--- src/rtl/kgp_risc_pkg.sv ---
// Shared definitions for the KGP-RISC multi-cycle control path:
// sequencer state encodings, trap cause codes and major opcodes.
package kgp_risc_pkg;

    typedef enum logic [2:0] {
        ST_IDLE   = 3'd0,
        ST_FETCH  = 3'd1,
        ST_DECODE = 3'd2,
        ST_EXEC   = 3'd3,
        ST_MEM    = 3'd4,
        ST_WB     = 3'd5,
        ST_TRAP   = 3'd6
    } state_e;

    localparam logic [1:0] CAUSE_NONE    = 2'b00;
    localparam logic [1:0] CAUSE_TIMEOUT = 2'b01;
    localparam logic [1:0] CAUSE_ILLEGAL = 2'b10;

    localparam logic [3:0] OP_RTYPE = 4'b0000;
    localparam logic [3:0] OP_IMM   = 4'b0001;
    localparam logic [3:0] OP_MEM   = 4'b0010;
    localparam logic [3:0] OP_BRREG = 4'b0011;
    localparam logic [3:0] OP_BR    = 4'b0100;

    // An opcode beyond the branch group, or a non-R-type opcode that asserts
    // no control bit at all, cannot be executed.
    function automatic logic is_illegal(input logic [3:0] op, input logic any_ctl);
        return (op > OP_BR) || (!any_ctl && (op != OP_RTYPE));
    endfunction

endpackage

--- src/rtl/mem_wait_timer.sv ---
// Wait counter shared by the instruction and data memory handshakes; flags a
// timeout when a request has gone MEM_TIMEOUT cycles without an ack.
module mem_wait_timer #(
    parameter int MEM_TIMEOUT = 16,
    parameter int CNT_W       = 5
) (
    input  logic             clk,
    input  logic             rst,
    input  logic             clr,
    input  logic             req,
    input  logic             ack,
    output logic [CNT_W-1:0] wait_cnt,
    output logic             timeout
);

    logic [CNT_W-1:0] cnt_q;
    logic [CNT_W-1:0] cnt_d;

    always_comb begin
        cnt_d = cnt_q;
        if (clr || ack) begin
            cnt_d = '0;
        end else if (req) begin
            cnt_d = cnt_q + 1'b1;
        end
    end

    always_ff @(posedge clk) begin
        if (!rst) begin
            cnt_q <= '0;
        end else begin
            cnt_q <= cnt_d;
        end
    end

    // An ack in the final waiting cycle wins over the timeout.
    assign timeout  = req && !ack && (cnt_q == CNT_W'(MEM_TIMEOUT - 1));
    assign wait_cnt = cnt_q;

endmodule

--- src/rtl/multicycle_sequencer.sv ---
// KGP-RISC multi-cycle sequencer: steps each instruction through
// FETCH/DECODE/EXEC/MEM/WB and issues the one-cycle datapath strobes.
module multicycle_sequencer
    import kgp_risc_pkg::*;
#(
    parameter int MEM_TIMEOUT = 16,
    parameter int CNT_W       = 5
) (
    input  logic        clk,
    input  logic        rst,
    input  logic [3:0]  opCode,
    input  logic [3:0]  fCode,
    input  logic        memToReg,
    input  logic        memWrite,
    input  logic        regWrite,
    input  logic [1:0]  branch,
    input  logic        link,
    input  logic        branchTaken,
    input  logic        imemAck,
    input  logic        dmemAck,
    input  logic        haltReq,
    output logic        imemReq,
    output logic        irWrite,
    output logic        aluEn,
    output logic        flagWrite,
    output logic        dmemReq,
    output logic        dmemWe,
    output logic        regWriteEn,
    output logic        linkWrite,
    output logic        pcWrite,
    output logic        pcSel,
    output logic        trap,
    output logic [1:0]  trapCause,
    output logic [31:0] instrCount,
    output logic [2:0]  state
);

    state_e      state_q, state_d;
    logic        mem_to_reg_q, mem_write_q, reg_write_q, link_q, is_mem_q, flag_op_q;
    logic [1:0]  branch_q;
    logic        pc_sel_q, pc_sel_exec;
    logic        trap_q;
    logic [1:0]  cause_q, cause_d;
    logic [31:0] count_q;

    logic        imem_req, ir_write, alu_en, flag_write, dmem_req, dmem_we;
    logic        reg_write_en, link_write, pc_write, pc_sel;
    logic        retire, enter_trap;

    logic             timer_req, timer_ack, timer_clr, timeout;
    logic [CNT_W-1:0] wait_cnt;

    // The function field only matters to the ALU decoder.
    logic unused_inputs;
    assign unused_inputs = ^{fCode, wait_cnt};

    assign timer_req = (state_q == ST_FETCH) || (state_q == ST_MEM);
    assign timer_ack = (state_q == ST_FETCH) ? imemAck :
                       (state_q == ST_MEM)   ? dmemAck : 1'b0;
    assign timer_clr = ((state_d == ST_FETCH) || (state_d == ST_MEM)) && (state_d != state_q);

    mem_wait_timer #(
        .MEM_TIMEOUT (MEM_TIMEOUT),
        .CNT_W       (CNT_W)
    ) u_wait_timer (
        .clk      (clk),
        .rst      (rst),
        .clr      (timer_clr),
        .req      (timer_req),
        .ack      (timer_ack),
        .wait_cnt (wait_cnt),
        .timeout  (timeout)
    );

    always_comb begin
        state_d      = state_q;
        cause_d      = cause_q;
        imem_req     = 1'b0;
        ir_write     = 1'b0;
        alu_en       = 1'b0;
        flag_write   = 1'b0;
        dmem_req     = 1'b0;
        dmem_we      = 1'b0;
        reg_write_en = 1'b0;
        link_write   = 1'b0;
        pc_write     = 1'b0;
        pc_sel       = 1'b0;
        pc_sel_exec  = 1'b0;
        retire       = 1'b0;
        enter_trap   = 1'b0;

        unique case (state_q)
            ST_IDLE: begin
                if (!haltReq) state_d = ST_FETCH;
            end
            ST_FETCH: begin
                imem_req = 1'b1;
                if (imemAck) begin
                    ir_write = 1'b1;
                    state_d  = ST_DECODE;
                end else if (timeout) begin
                    enter_trap = 1'b1;
                    cause_d    = CAUSE_TIMEOUT;
                end
            end
            ST_DECODE: begin
                if (is_illegal(opCode, |{memToReg, memWrite, regWrite, branch, link})) begin
                    enter_trap = 1'b1;
                    cause_d    = CAUSE_ILLEGAL;
                end else begin
                    state_d = ST_EXEC;
                end
            end
            ST_EXEC: begin
                alu_en      = 1'b1;
                flag_write  = flag_op_q;
                pc_sel_exec = (branch_q != 2'b00) && branchTaken;
                if (is_mem_q) begin
                    state_d = ST_MEM;
                end else if (reg_write_q || link_q) begin
                    state_d = ST_WB;
                end else begin
                    retire = 1'b1;
                end
            end
            ST_MEM: begin
                dmem_req = 1'b1;
                dmem_we  = mem_write_q;
                if (dmemAck) begin
                    if (mem_to_reg_q) state_d = ST_WB;
                    else              retire  = 1'b1;
                end else if (timeout) begin
                    enter_trap = 1'b1;
                    cause_d    = CAUSE_TIMEOUT;
                end
            end
            ST_WB: begin
                reg_write_en = 1'b1;
                link_write   = link_q;
                retire       = 1'b1;
            end
            default: begin
                state_d = ST_TRAP;
            end
        endcase

        if (enter_trap) begin
            state_d = ST_TRAP;
        end
        // The retiring state owns the single PC strobe for the instruction.
        if (retire) begin
            pc_write = 1'b1;
            pc_sel   = (state_q == ST_EXEC) ? pc_sel_exec : pc_sel_q;
            state_d  = haltReq ? ST_IDLE : ST_FETCH;
        end
    end

    always_ff @(posedge clk) begin
        if (!rst) begin
            state_q      <= ST_IDLE;
            mem_to_reg_q <= 1'b0;
            mem_write_q  <= 1'b0;
            reg_write_q  <= 1'b0;
            branch_q     <= 2'b00;
            link_q       <= 1'b0;
            is_mem_q     <= 1'b0;
            flag_op_q    <= 1'b0;
            pc_sel_q     <= 1'b0;
            trap_q       <= 1'b0;
            cause_q      <= CAUSE_NONE;
            count_q      <= '0;
        end else begin
            state_q <= state_d;
            if (state_q == ST_DECODE) begin
                mem_to_reg_q <= memToReg;
                mem_write_q  <= memWrite;
                reg_write_q  <= regWrite;
                branch_q     <= branch;
                link_q       <= link;
                is_mem_q     <= (opCode == OP_MEM);
                flag_op_q    <= (opCode == OP_RTYPE) || (opCode == OP_IMM);
            end
            if (state_q == ST_EXEC) begin
                pc_sel_q <= pc_sel_exec;
            end
            if (enter_trap) begin
                trap_q  <= 1'b1;
                cause_q <= cause_d;
            end
            if (retire) begin
                count_q <= count_q + 32'd1;
            end
        end
    end

    // Strobes are masked while reset is held so an aborted access never
    // leaks a request or a PC/register-file write.
    assign imemReq    = rst & imem_req;
    assign irWrite    = rst & ir_write;
    assign aluEn      = rst & alu_en;
    assign flagWrite  = rst & flag_write;
    assign dmemReq    = rst & dmem_req;
    assign dmemWe     = rst & dmem_we;
    assign regWriteEn = rst & reg_write_en;
    assign linkWrite  = rst & link_write;
    assign pcWrite    = rst & pc_write;
    assign pcSel      = rst & pc_sel;
    assign trap       = trap_q;
    assign trapCause  = cause_q;
    assign instrCount = count_q;
    assign state      = state_q;

endmodule

--- config.mk ---
export PLATFORM = ihp-sg13g2
export DESIGN_NAME = multicycle_sequencer
export DESIGN_NICKNAME = d
export VERILOG_FILES = /design/src/rtl/kgp_risc_pkg.sv /design/src/rtl/mem_wait_timer.sv /design/src/rtl/multicycle_sequencer.sv
export SDC_FILE = /design/constraint.sdc
export NUM_CORES = 1
export LEC_CHECK = 0
export BUFFER_PORTS_ARGS = -buffer_cell sg13g2_buf_2
export CAP_MARGIN = 30
export CORE_MARGIN = 30
export CORE_UTILIZATION = 52
export DETAILED_ROUTE_END_ITERATION = 7
export HOLD_SLACK_MARGIN = 0.03
export PLACE_DENSITY = 0.78
export SLEW_MARGIN = 20
export SYNTH_ARGS = -nofsm -noshare
export SYNTH_HDL_FRONTEND = slang
export SYNTH_HIERARCHICAL = 1
export SYNTH_SLANG_ARGS = --single-unit
--- constraint.sdc ---
create_clock -name clk -period 3.12 [get_ports clk]
set_input_delay 0.156 -clock clk [delete_from_list [all_inputs] [get_ports clk]]
set_output_delay 0.156 -clock clk [all_outputs]
set_load 0.1 [all_outputs]
==> impl_results.md, run 1 <==
- Final Hold Fails: 0
- Reg clk slew, reported paths: 0.05 ns
- Min-delay src: opCode[2]
- Cells after synthesis: 307
- ANT cells: 0
- RR Startpoint: state[0]
- # setup viols final: 0
- Max_slew headroom: 85.75%
- DRC viols: 0
- First DRT Iteration DRCs: 91
- Final Cycle Share: 69.03%
- Fin nets: 454
- RSZ-0062 raised after global routing: no
- Tapcell Cnt: 0
- FF-to-FF setup slack: 0.97 ns
- Total die area: 25,470 sq um
- Max Cap Violations: 0
- Synthesized cell area: 5158 sq um
- Post-CTS Hold Buffers: 0
- Reg2Reg Depth: 13
- Die height: 159.6 microns
- IO Port Bufs: 63
- Sequential fraction of the synthesis area: 49.38%
- Clk sink count: 52
- Starting Density: 52.82%
- Worst setup path class: register to register
- Post-synthesis register bit count: 52
- WL final: 9880 microns
- GP Congestion: 0.5320
- Clock buffer count from CTS: 9
- Clk Latency, worst-skew pair: 0.23 ns
- Post_cts resized: 0
- Total iterations of the first detailed-routing run: 4
- DIE WIDTH: 159.6 microns
- Hold EP: is_mem_q
- Post-DP HPWL: 7943 microns
- Tmin final: 2.154 ns
- Layout fillers: 529
- Max FO, Critical Path: 8
- Gr ovfl total: 0
- First-pass GRT wire length: 15,160 microns
- GRT Total Usage: 5.256%
- Final Non-Filler Cells: 436
- Setup TNS: 0 ns
- Crit start category: register
- Vias in the first global route: 2,301
- Placeable Area: 9765 sq um
- Worst EP required: 3.24 ns
- Status: finished clean
- CTS Buffer Depth: 2
- Worst Path Arrival: 2.27 ns
- Yosys Warn Count: 4
- Largest net degree at the start of global routing: 9
- Routed length per instance: 22.66 microns
- Achievable Freq: 0.4643 GHz
- Pleak: 0.2431 uW
- Final-report max-slew violation count: 0
- H-tree levels: 3
- Routed Antenna Nets: 0
- Crit. End Element: register
- Peak supply drop: 1.638 mV
- Slew @ Worst Pin: 0.3573 ns
- Post-Syn Area per Cell: 16.80 sq um
- Share of cells above drive strength 1: 18.35%
- Hold depth: 4
- Placed cell count: 423
- Final Skew: 0.005334 ns
- P per Cell Area: 209.9 nW/um^2
- Vias: 2,308
- Pins over their fanout limit: 0
- Row cnt: 26
- Post-synth cell types: 33
- Vias per Instance: 5.294
- Worst min-delay path category: primary input to register
- Initial antenna violation count: 0
- IO Pins: 68
- Post CTS Setup Buffer Count: 0
- Layout area overhead: 20.65%
- RR Endpoint: u_wait_timer/wait_cnt[4]
- Root Driver: buf_4
- CTS tree: built
==> cell families (layout without fill, tap and decap cells) <==
| group | count (synthesis) | count (layout) | synth area share, % |
|---|---|---|---|
| AO/OA/AOI/OAI | 27 | 27 | 5.311 |
| XOR/XNOR | 35 | 35 | 9.849 |
| buffers and inverters | 22 | 101 | 3.623 |
| flip-flops | 52 | 52 | 49.38 |
| multiplexers | 9 | 9 | 3.166 |
| other | 2 | 52 | 0.2814 |
| AND/OR/NAND/NOR | 160 | 160 | 28.39 |
==> where the power goes <==
part / switching (uW) / total (uW) / internal, uW
Combinational: 87.4 / 128 / 41.1
Clock: 146 / 256 / 110
Sequential: 7.50 / 922 / 914
==> cell usage after synthesis <==
library cell  count  area, sq um
a21o_1            2        25.40
a21oi_1          13        117.9
a21oi_2           1        14.52
a221oi_1          3        43.55
and2_1           23        208.7
and2_2            1        10.89
and3_1            4        50.80
and3_2            1        12.70
and4_1            2        29.03
buf_1             8        58.06
buf_2             2        18.14
buf_4             1        14.52
buf_8             2        47.17
dfrbpq_1         52         2547
inv_1             9        48.99
mux2_1            9        163.3
nand2_1          14        101.6
nand2b_1          5        45.36
nand3_1          15        136.1
nand3b_1          1        12.70
nand4_1          15        163.3
nor2_1           50        362.9
nor2b_1           3        27.22
nor2b_2           2        25.40
nor3_1            7        63.50
nor4_1           10        108.9
nor4_2            3        65.32
o21ai_1           8        72.58
or2_1             3        27.22
or3_1             1        12.70
tiehi             2        14.52
xnor2_1          10        145.2
xor2_1           25        362.9
==> how the worst max path moves through the flow <==
stage,startpoint,cells past startpoint,to,slack (ns)
floorplan,state[2],4,dmemWe,0.33
global placement,state[0],13,u_wait_timer/wait_cnt[4],1.07
detailed placement,state[0],13,u_wait_timer/wait_cnt[4],1.05
CTS,state[0],13,u_wait_timer/wait_cnt[4],0.98
global route,state[0],13,u_wait_timer/wait_cnt[1],0.74
finish,state[0],13,u_wait_timer/wait_cnt[4],0.97
==> critical path: stages, from the launching register on <==
cell and delay [ns]:
dfrbpq_1 0.27, xnor2_1 0.11, nor2_1 0.17, and2_2 0.17, nand4_1 0.19, nor3_1 0.22
nand2_1 0.10, a21oi_1 0.16, nor4_1 0.11, nor2_1 0.10, a221oi_1 0.10, nor2_1 0.10
and3_1 0.14, mux2_1 0.10
==> cell usage in the layout (no fill, tap or decap), types with 4 or more instances in the layout <==
cell,count
a21oi_1,13
and2_1,23
and3_1,4
buf_1,16
buf_2,63
buf_4,9
dfrbpq_1,52
inv_1,13
mux2_1,9
nand2_1,14
nand2b_1,5
nand3_1,15
nand4_1,15
nor2_1,50
nor3_1,7
nor4_1,10
o21ai_1,8
tiehi,52
xnor2_1,10
xor2_1,25
==> final cells by class <==
type / instances / area (sq um) / share of cell area, %
clock inverters: 4 / 21.77 / 0.3499
inverters: 9 / 48.99 / 0.7872
flip-flops and latches: 52 / 2547 / 40.93
multi-input cells: 231 / 2410 / 38.72
clock buffers: 9 / 130.6 / 2.099
tie cells: 52 / 377.4 / 6.064
repair buffers: 79 / 687.7 / 11.05
==> flip-flops by register name (all words and copies together) (netlist names) <==
| signal | cells |
|---|---|
| mem_write_q | 1 |
| is_mem_q | 1 |
| instrCount | 32 |
| pc_sel_q | 1 |
| u_wait_timer/wait_cnt | 5 |
| branch_q | 2 |
| flag_op_q | 1 |
| trap | 1 |
| state | 3 |
| mem_to_reg_q | 1 |
| link_q | 1 |
| reg_write_q | 1 |
| trapCause | 2 |
==> stage by stage <==
step	worst slack, ns	power, uW	utilization (%)	cell area (sq um)	hold slack (ns)
6_report	0.9662	1307	63.73	6223	0.1526
4_1_cts	0.9819	1316	63.73	6223	0.1411
3_3_place_gp	1.072	1060	62.17	6071	0.2816
5_1_grt	0.7450	1352	63.73	6223	0.1509
2_1_floorplan	0.3299	1032	-	5521	0.2377
3_5_place_dp	1.046	1063	62.17	6071	0.3031
==> layer usage <==
layer,GRT usage (%),wire length [microns],part of all wire [%]
Metal5,0,0,0
Metal2,13.26,5553,56
Metal3,8.309,4202,43
Metal4,0,123,1.2
Power figures use the tool's default switching activity.
==> run 2, diff against run 1 <==
--- a/config.mk
+++ b/config.mk
@@ -5,13 +5,14 @@
 export SDC_FILE = /design/constraint.sdc
 export NUM_CORES = 1
 export LEC_CHECK = 0
+export ABC_AREA = 1
 export BUFFER_PORTS_ARGS = -buffer_cell sg13g2_buf_2
 export CAP_MARGIN = 30
 export CORE_MARGIN = 30
 export CORE_UTILIZATION = 52
 export DETAILED_ROUTE_END_ITERATION = 7
 export HOLD_SLACK_MARGIN = 0.03
-export PLACE_DENSITY = 0.78
+export PLACE_DENSITY = 0.79
 export SLEW_MARGIN = 20
 export SYNTH_ARGS = -nofsm -noshare
 export SYNTH_HDL_FRONTEND = slang
==> constraint.sdc (replaced) <==
create_clock -name clk -period 2 [get_ports clk]
set_input_delay 0.1 -clock clk [delete_from_list [all_inputs] [get_ports clk]]
set_output_delay 0.1 -clock clk [all_outputs]
set_load 0.1 [all_outputs]
==> run 2 against run 1 <==
Area after synthesis fell by 6.3%. Sequential power rose by 58%. Cell area down 1.9%. Flip-flop and latch count unchanged. Largest cell class unchanged. Global-route usage rose by 0.30 points. Synthesized cell count increased by 9.4%. Wire length barely moved. Count of clock-buffer cells in the layout grew 3. Critical path depth rose by 6. Largest power group unchanged. Critical endpoint is now u_wait_timer/wait_cnt[3].
==> impl_results.md, run 2 <==
- RR Startpoint: state[2]
- Routed length per instance: 20.59 microns (-9.2%)
- Gr ovfl total: 0 (unchanged)
- P per Cell Area: 344.6 nW/um^2 (+64%)
- Starting Density: 53.28% (+0.46 points)
- Total die area: 24,460 sq um (-4.0%)
- Reg2Reg Depth: 19 (+6)
- Yosys top cell by area: dfrbpq_1
- Ys flop type: dfrbpq_1
- Final Hold Fails: 0 (unchanged)
- FF-to-FF setup slack: 0.16 ns (-0.80 ns)
- Post-synth cell types: 24 (-27%)
- WL Metal2: 5436 microns (-2.1%)
- Vias per Instance: 5.181 (-2.1%)
- Vias in the first global route: 2,521 (+9.6%)
- Max Cap Violations: 0 (unchanged)
- Commonest cells in the netlist: nor2_1 (59), inv_1 (53), dfrbpq_1 (52), nor3_1 (39), nand2_1 (32)
- Pins over their fanout limit: 0 (unchanged)
- Initial antenna violation count: 0 (unchanged)
- Most frequent cells in the layout: buf_2 (63), nor2_1 (59), inv_1 (56)
- Worst setup path class: register to register
- Final Core Density: 67.32% (+3.6 points)
- Cells after synthesis: 336 (+9.4%)
- Final Skew: 0.006735 ns (+0.001401 ns)
- Yosys Warn Count: 4 (unchanged)
- DIE WIDTH: 156.4 microns (-2.0%)
- Tmin final: 1.838 ns (-0.3157 ns)
- Reg clk slew, reported paths: 0.05 ns (about the same)
- Most numerous cell in the Yosys netlist: nor2_1
- Synthesized cell area: 4834 sq um (-6.3%)
- H-tree levels: 3 (unchanged)
- Peak supply drop: 5.889 mV (+260%)
- First DRT Iteration DRCs: 108 (+19%)
- Area of the multi-input gates: 1929 sq um (-20%)
- Row cnt: 25 (-3.8%)
- Share of cells above drive strength 1: 19.17% (+0.82 points)
- Crit path launch: state[2]
- Achievable Freq: 0.5440 GHz (+17%)
- Commonest non-fill, non-tap cell in the layout: buf_2
- Worst slack at placement: 0.1182 ns (-0.9275 ns)
- Die height: 156.4 microns (-2.0%)
- Vias: 2,487 (+7.8%)
- DRC viols: 0 (unchanged)
- Clk sink count: 52 (unchanged)
- IO Pins: 68 (unchanged)
- WL Metal4: 159 microns (+29%)
- Max_slew headroom: 85.47% (-0.28 points)
- Min-delay src: memToReg
- WL Metal3: 4285 microns (+2.0%)
- Worst EP required: 2.11 ns (-1.13 ns)
- Total iterations of the first detailed-routing run: 4 (unchanged)
- Slew @ Worst Pin: 0.3644 ns (+0.007097 ns)
- GP Congestion: 0.5192 (-2.4%)
- Most area-consuming cells after synthesis: dfrbpq_1 (53%), nor2_1 (8.9%), nor3_1 (7.3%)
- Synth top area share: 52.70% (+3.3 points)
- Crit. End Element: register
- Register Area: 2553 sq um (+0.21%)
- Max FO, Critical Path: 5 (-3)
- Crit start category: register
- Final Cycle Share: 91.91% (+23 points)
- Layout area overhead: 26.35%
- Clock buffer count from CTS: 9 (unchanged)
- Final-report max-slew violation count: 0 (unchanged)
- Routed Antenna Nets: 0 (unchanged)
- GRT Total Usage: 5.558% (+0.30 points)
- Worst min-delay path category: primary input to register
- Setup WS post-layout: 0.1619 ns (-0.8043 ns)
- WL final: 9881 microns (about the same)
- Max FFs per register: 32 (unchanged)
- Post-synthesis register bit count: 52 (unchanged)
- Worst Setup EP: u_wait_timer/wait_cnt[3]
- Post-DP HPWL: 7948 microns (about the same)
- Root Driver: buf_4
- RR Endpoint: u_wait_timer/wait_cnt[3]
- Pleak: 0.2027 uW (-17%)
- Layout fillers: 502 (-5.1%)
- Tapcell Cnt: 0 (unchanged)
- Post-Syn Area per Cell: 14.39 sq um (-14%)
- # setup viols final: 0 (unchanged)
- Fin nets: 495 (+9.0%)
- CTS tree: built
- IO Port Bufs: 63 (unchanged)
- ANT cells: 0 (unchanged)
- Status: finished clean
- Sequential fraction of the synthesis area: 52.70% (+3.3 points)
- First-pass GRT wire length: 15,200 microns (+0.24%)
- Placeable Area: 9072 sq um (-7.1%)
- Clk Latency, worst-skew pair: 0.23 ns (about the same)
- Pwr Total: 2105 uW (+61%)
- Worst Path Arrival: 1.95 ns (-0.32 ns)
- Largest net degree at the start of global routing: 9 (unchanged)
- CTS Buffer Depth: 2 (unchanged)
-- run 2: changes by cell type after synthesis, sizes merged, moves of 11 or more --
cell,change
nand2,+20
xor2,-23
a21oi,+14
nor3,+36
inv,+47
nor2,+12
nor4,-11
and2,-18
-- run 2: cell type report --
class                           count  share of cell area, %
Inverter                           56                  5.169
Sequential cell                    52                  41.80
Tie cell                           52                  6.179
Clock inverter                      4                 0.3565
Multi-Input combinational cell    219                  31.58
Timing Repair Buffer               85                  12.42
Clock buffer                       12                  2.496
-- run 2: cell families after synthesis --
group | after synthesis | share of synthesized area (%)
compound gates | 44 | 8.521
xor+xnor | 2 | 0.6006
buf+inv | 63 | 7.545
flops | 52 | 52.70
other cells | 2 | 0.3003
simple gates | 173 | 30.33
-- run 2: worst min path at each step --
stage	cells past startpoint	to	slack [ns]
after floorplan	2	branch_q[1]	0.20
after global placement	3	branch_q[1]	0.27
after detailed placement	3	branch_q[1]	0.28
after CTS	3	branch_q[0]	0.03
after global routing	3	link_q	0.06
final	3	mem_to_reg_q	0.09
-- run 2: critical path: stages, from the launching register on --
cell and delay, ns:
dfrbpq_2 0.23, inv_4 0.04, nor3_2 0.12, inv_2 0.06, nand2_1 0.07, nand2_2 0.07
nor3_2 0.08, nand3_1 0.14, nor2_1 0.09, inv_1 0.05, a21oi_2 0.07, nor2_1 0.06
inv_1 0.07, o21ai_1 0.08, a21oi_2 0.08, a21oi_1 0.07, nor2_1 0.08, nand2_2 0.10
nand2b_1 0.10, nor2_1 0.05
-- run 2: power breakdown --
part	total (uW)	switching [uW]	internal (uW)
registers	1460	14.5	1440
clock network	413	224	189
logic	234	169	64.4
-- run 2: stage by stage --
stage,hold slack [ns],TNS [ns],std cells,instance area (sq um)
after floorplan,0.1991,0,386,5202
after global placement,0.2724,0,457,5831
after detailed placement,0.2817,0,457,5831
after CTS,0.03322,0,475,6038
after global routing,0.05660,-0.009088,480,6107
final,0.08793,0,480,6107
-- run 2: what timing repair did --
action,CTS,global route
gates resized for setup,0,5
setup buffers,0,4
hold buffers,2,1
endpoints found under the setup margin,0,5
hold endpoints to repair,2,1
-- run 2: routing by layer --
metal,up-vias,GRT usage [%],share of wire [%]
Metal2,1095,14.11,55
Metal1,1355,-,-
Metal5,-,0,0
Metal3,37,8.728,43
Metal4,0,0,1.6
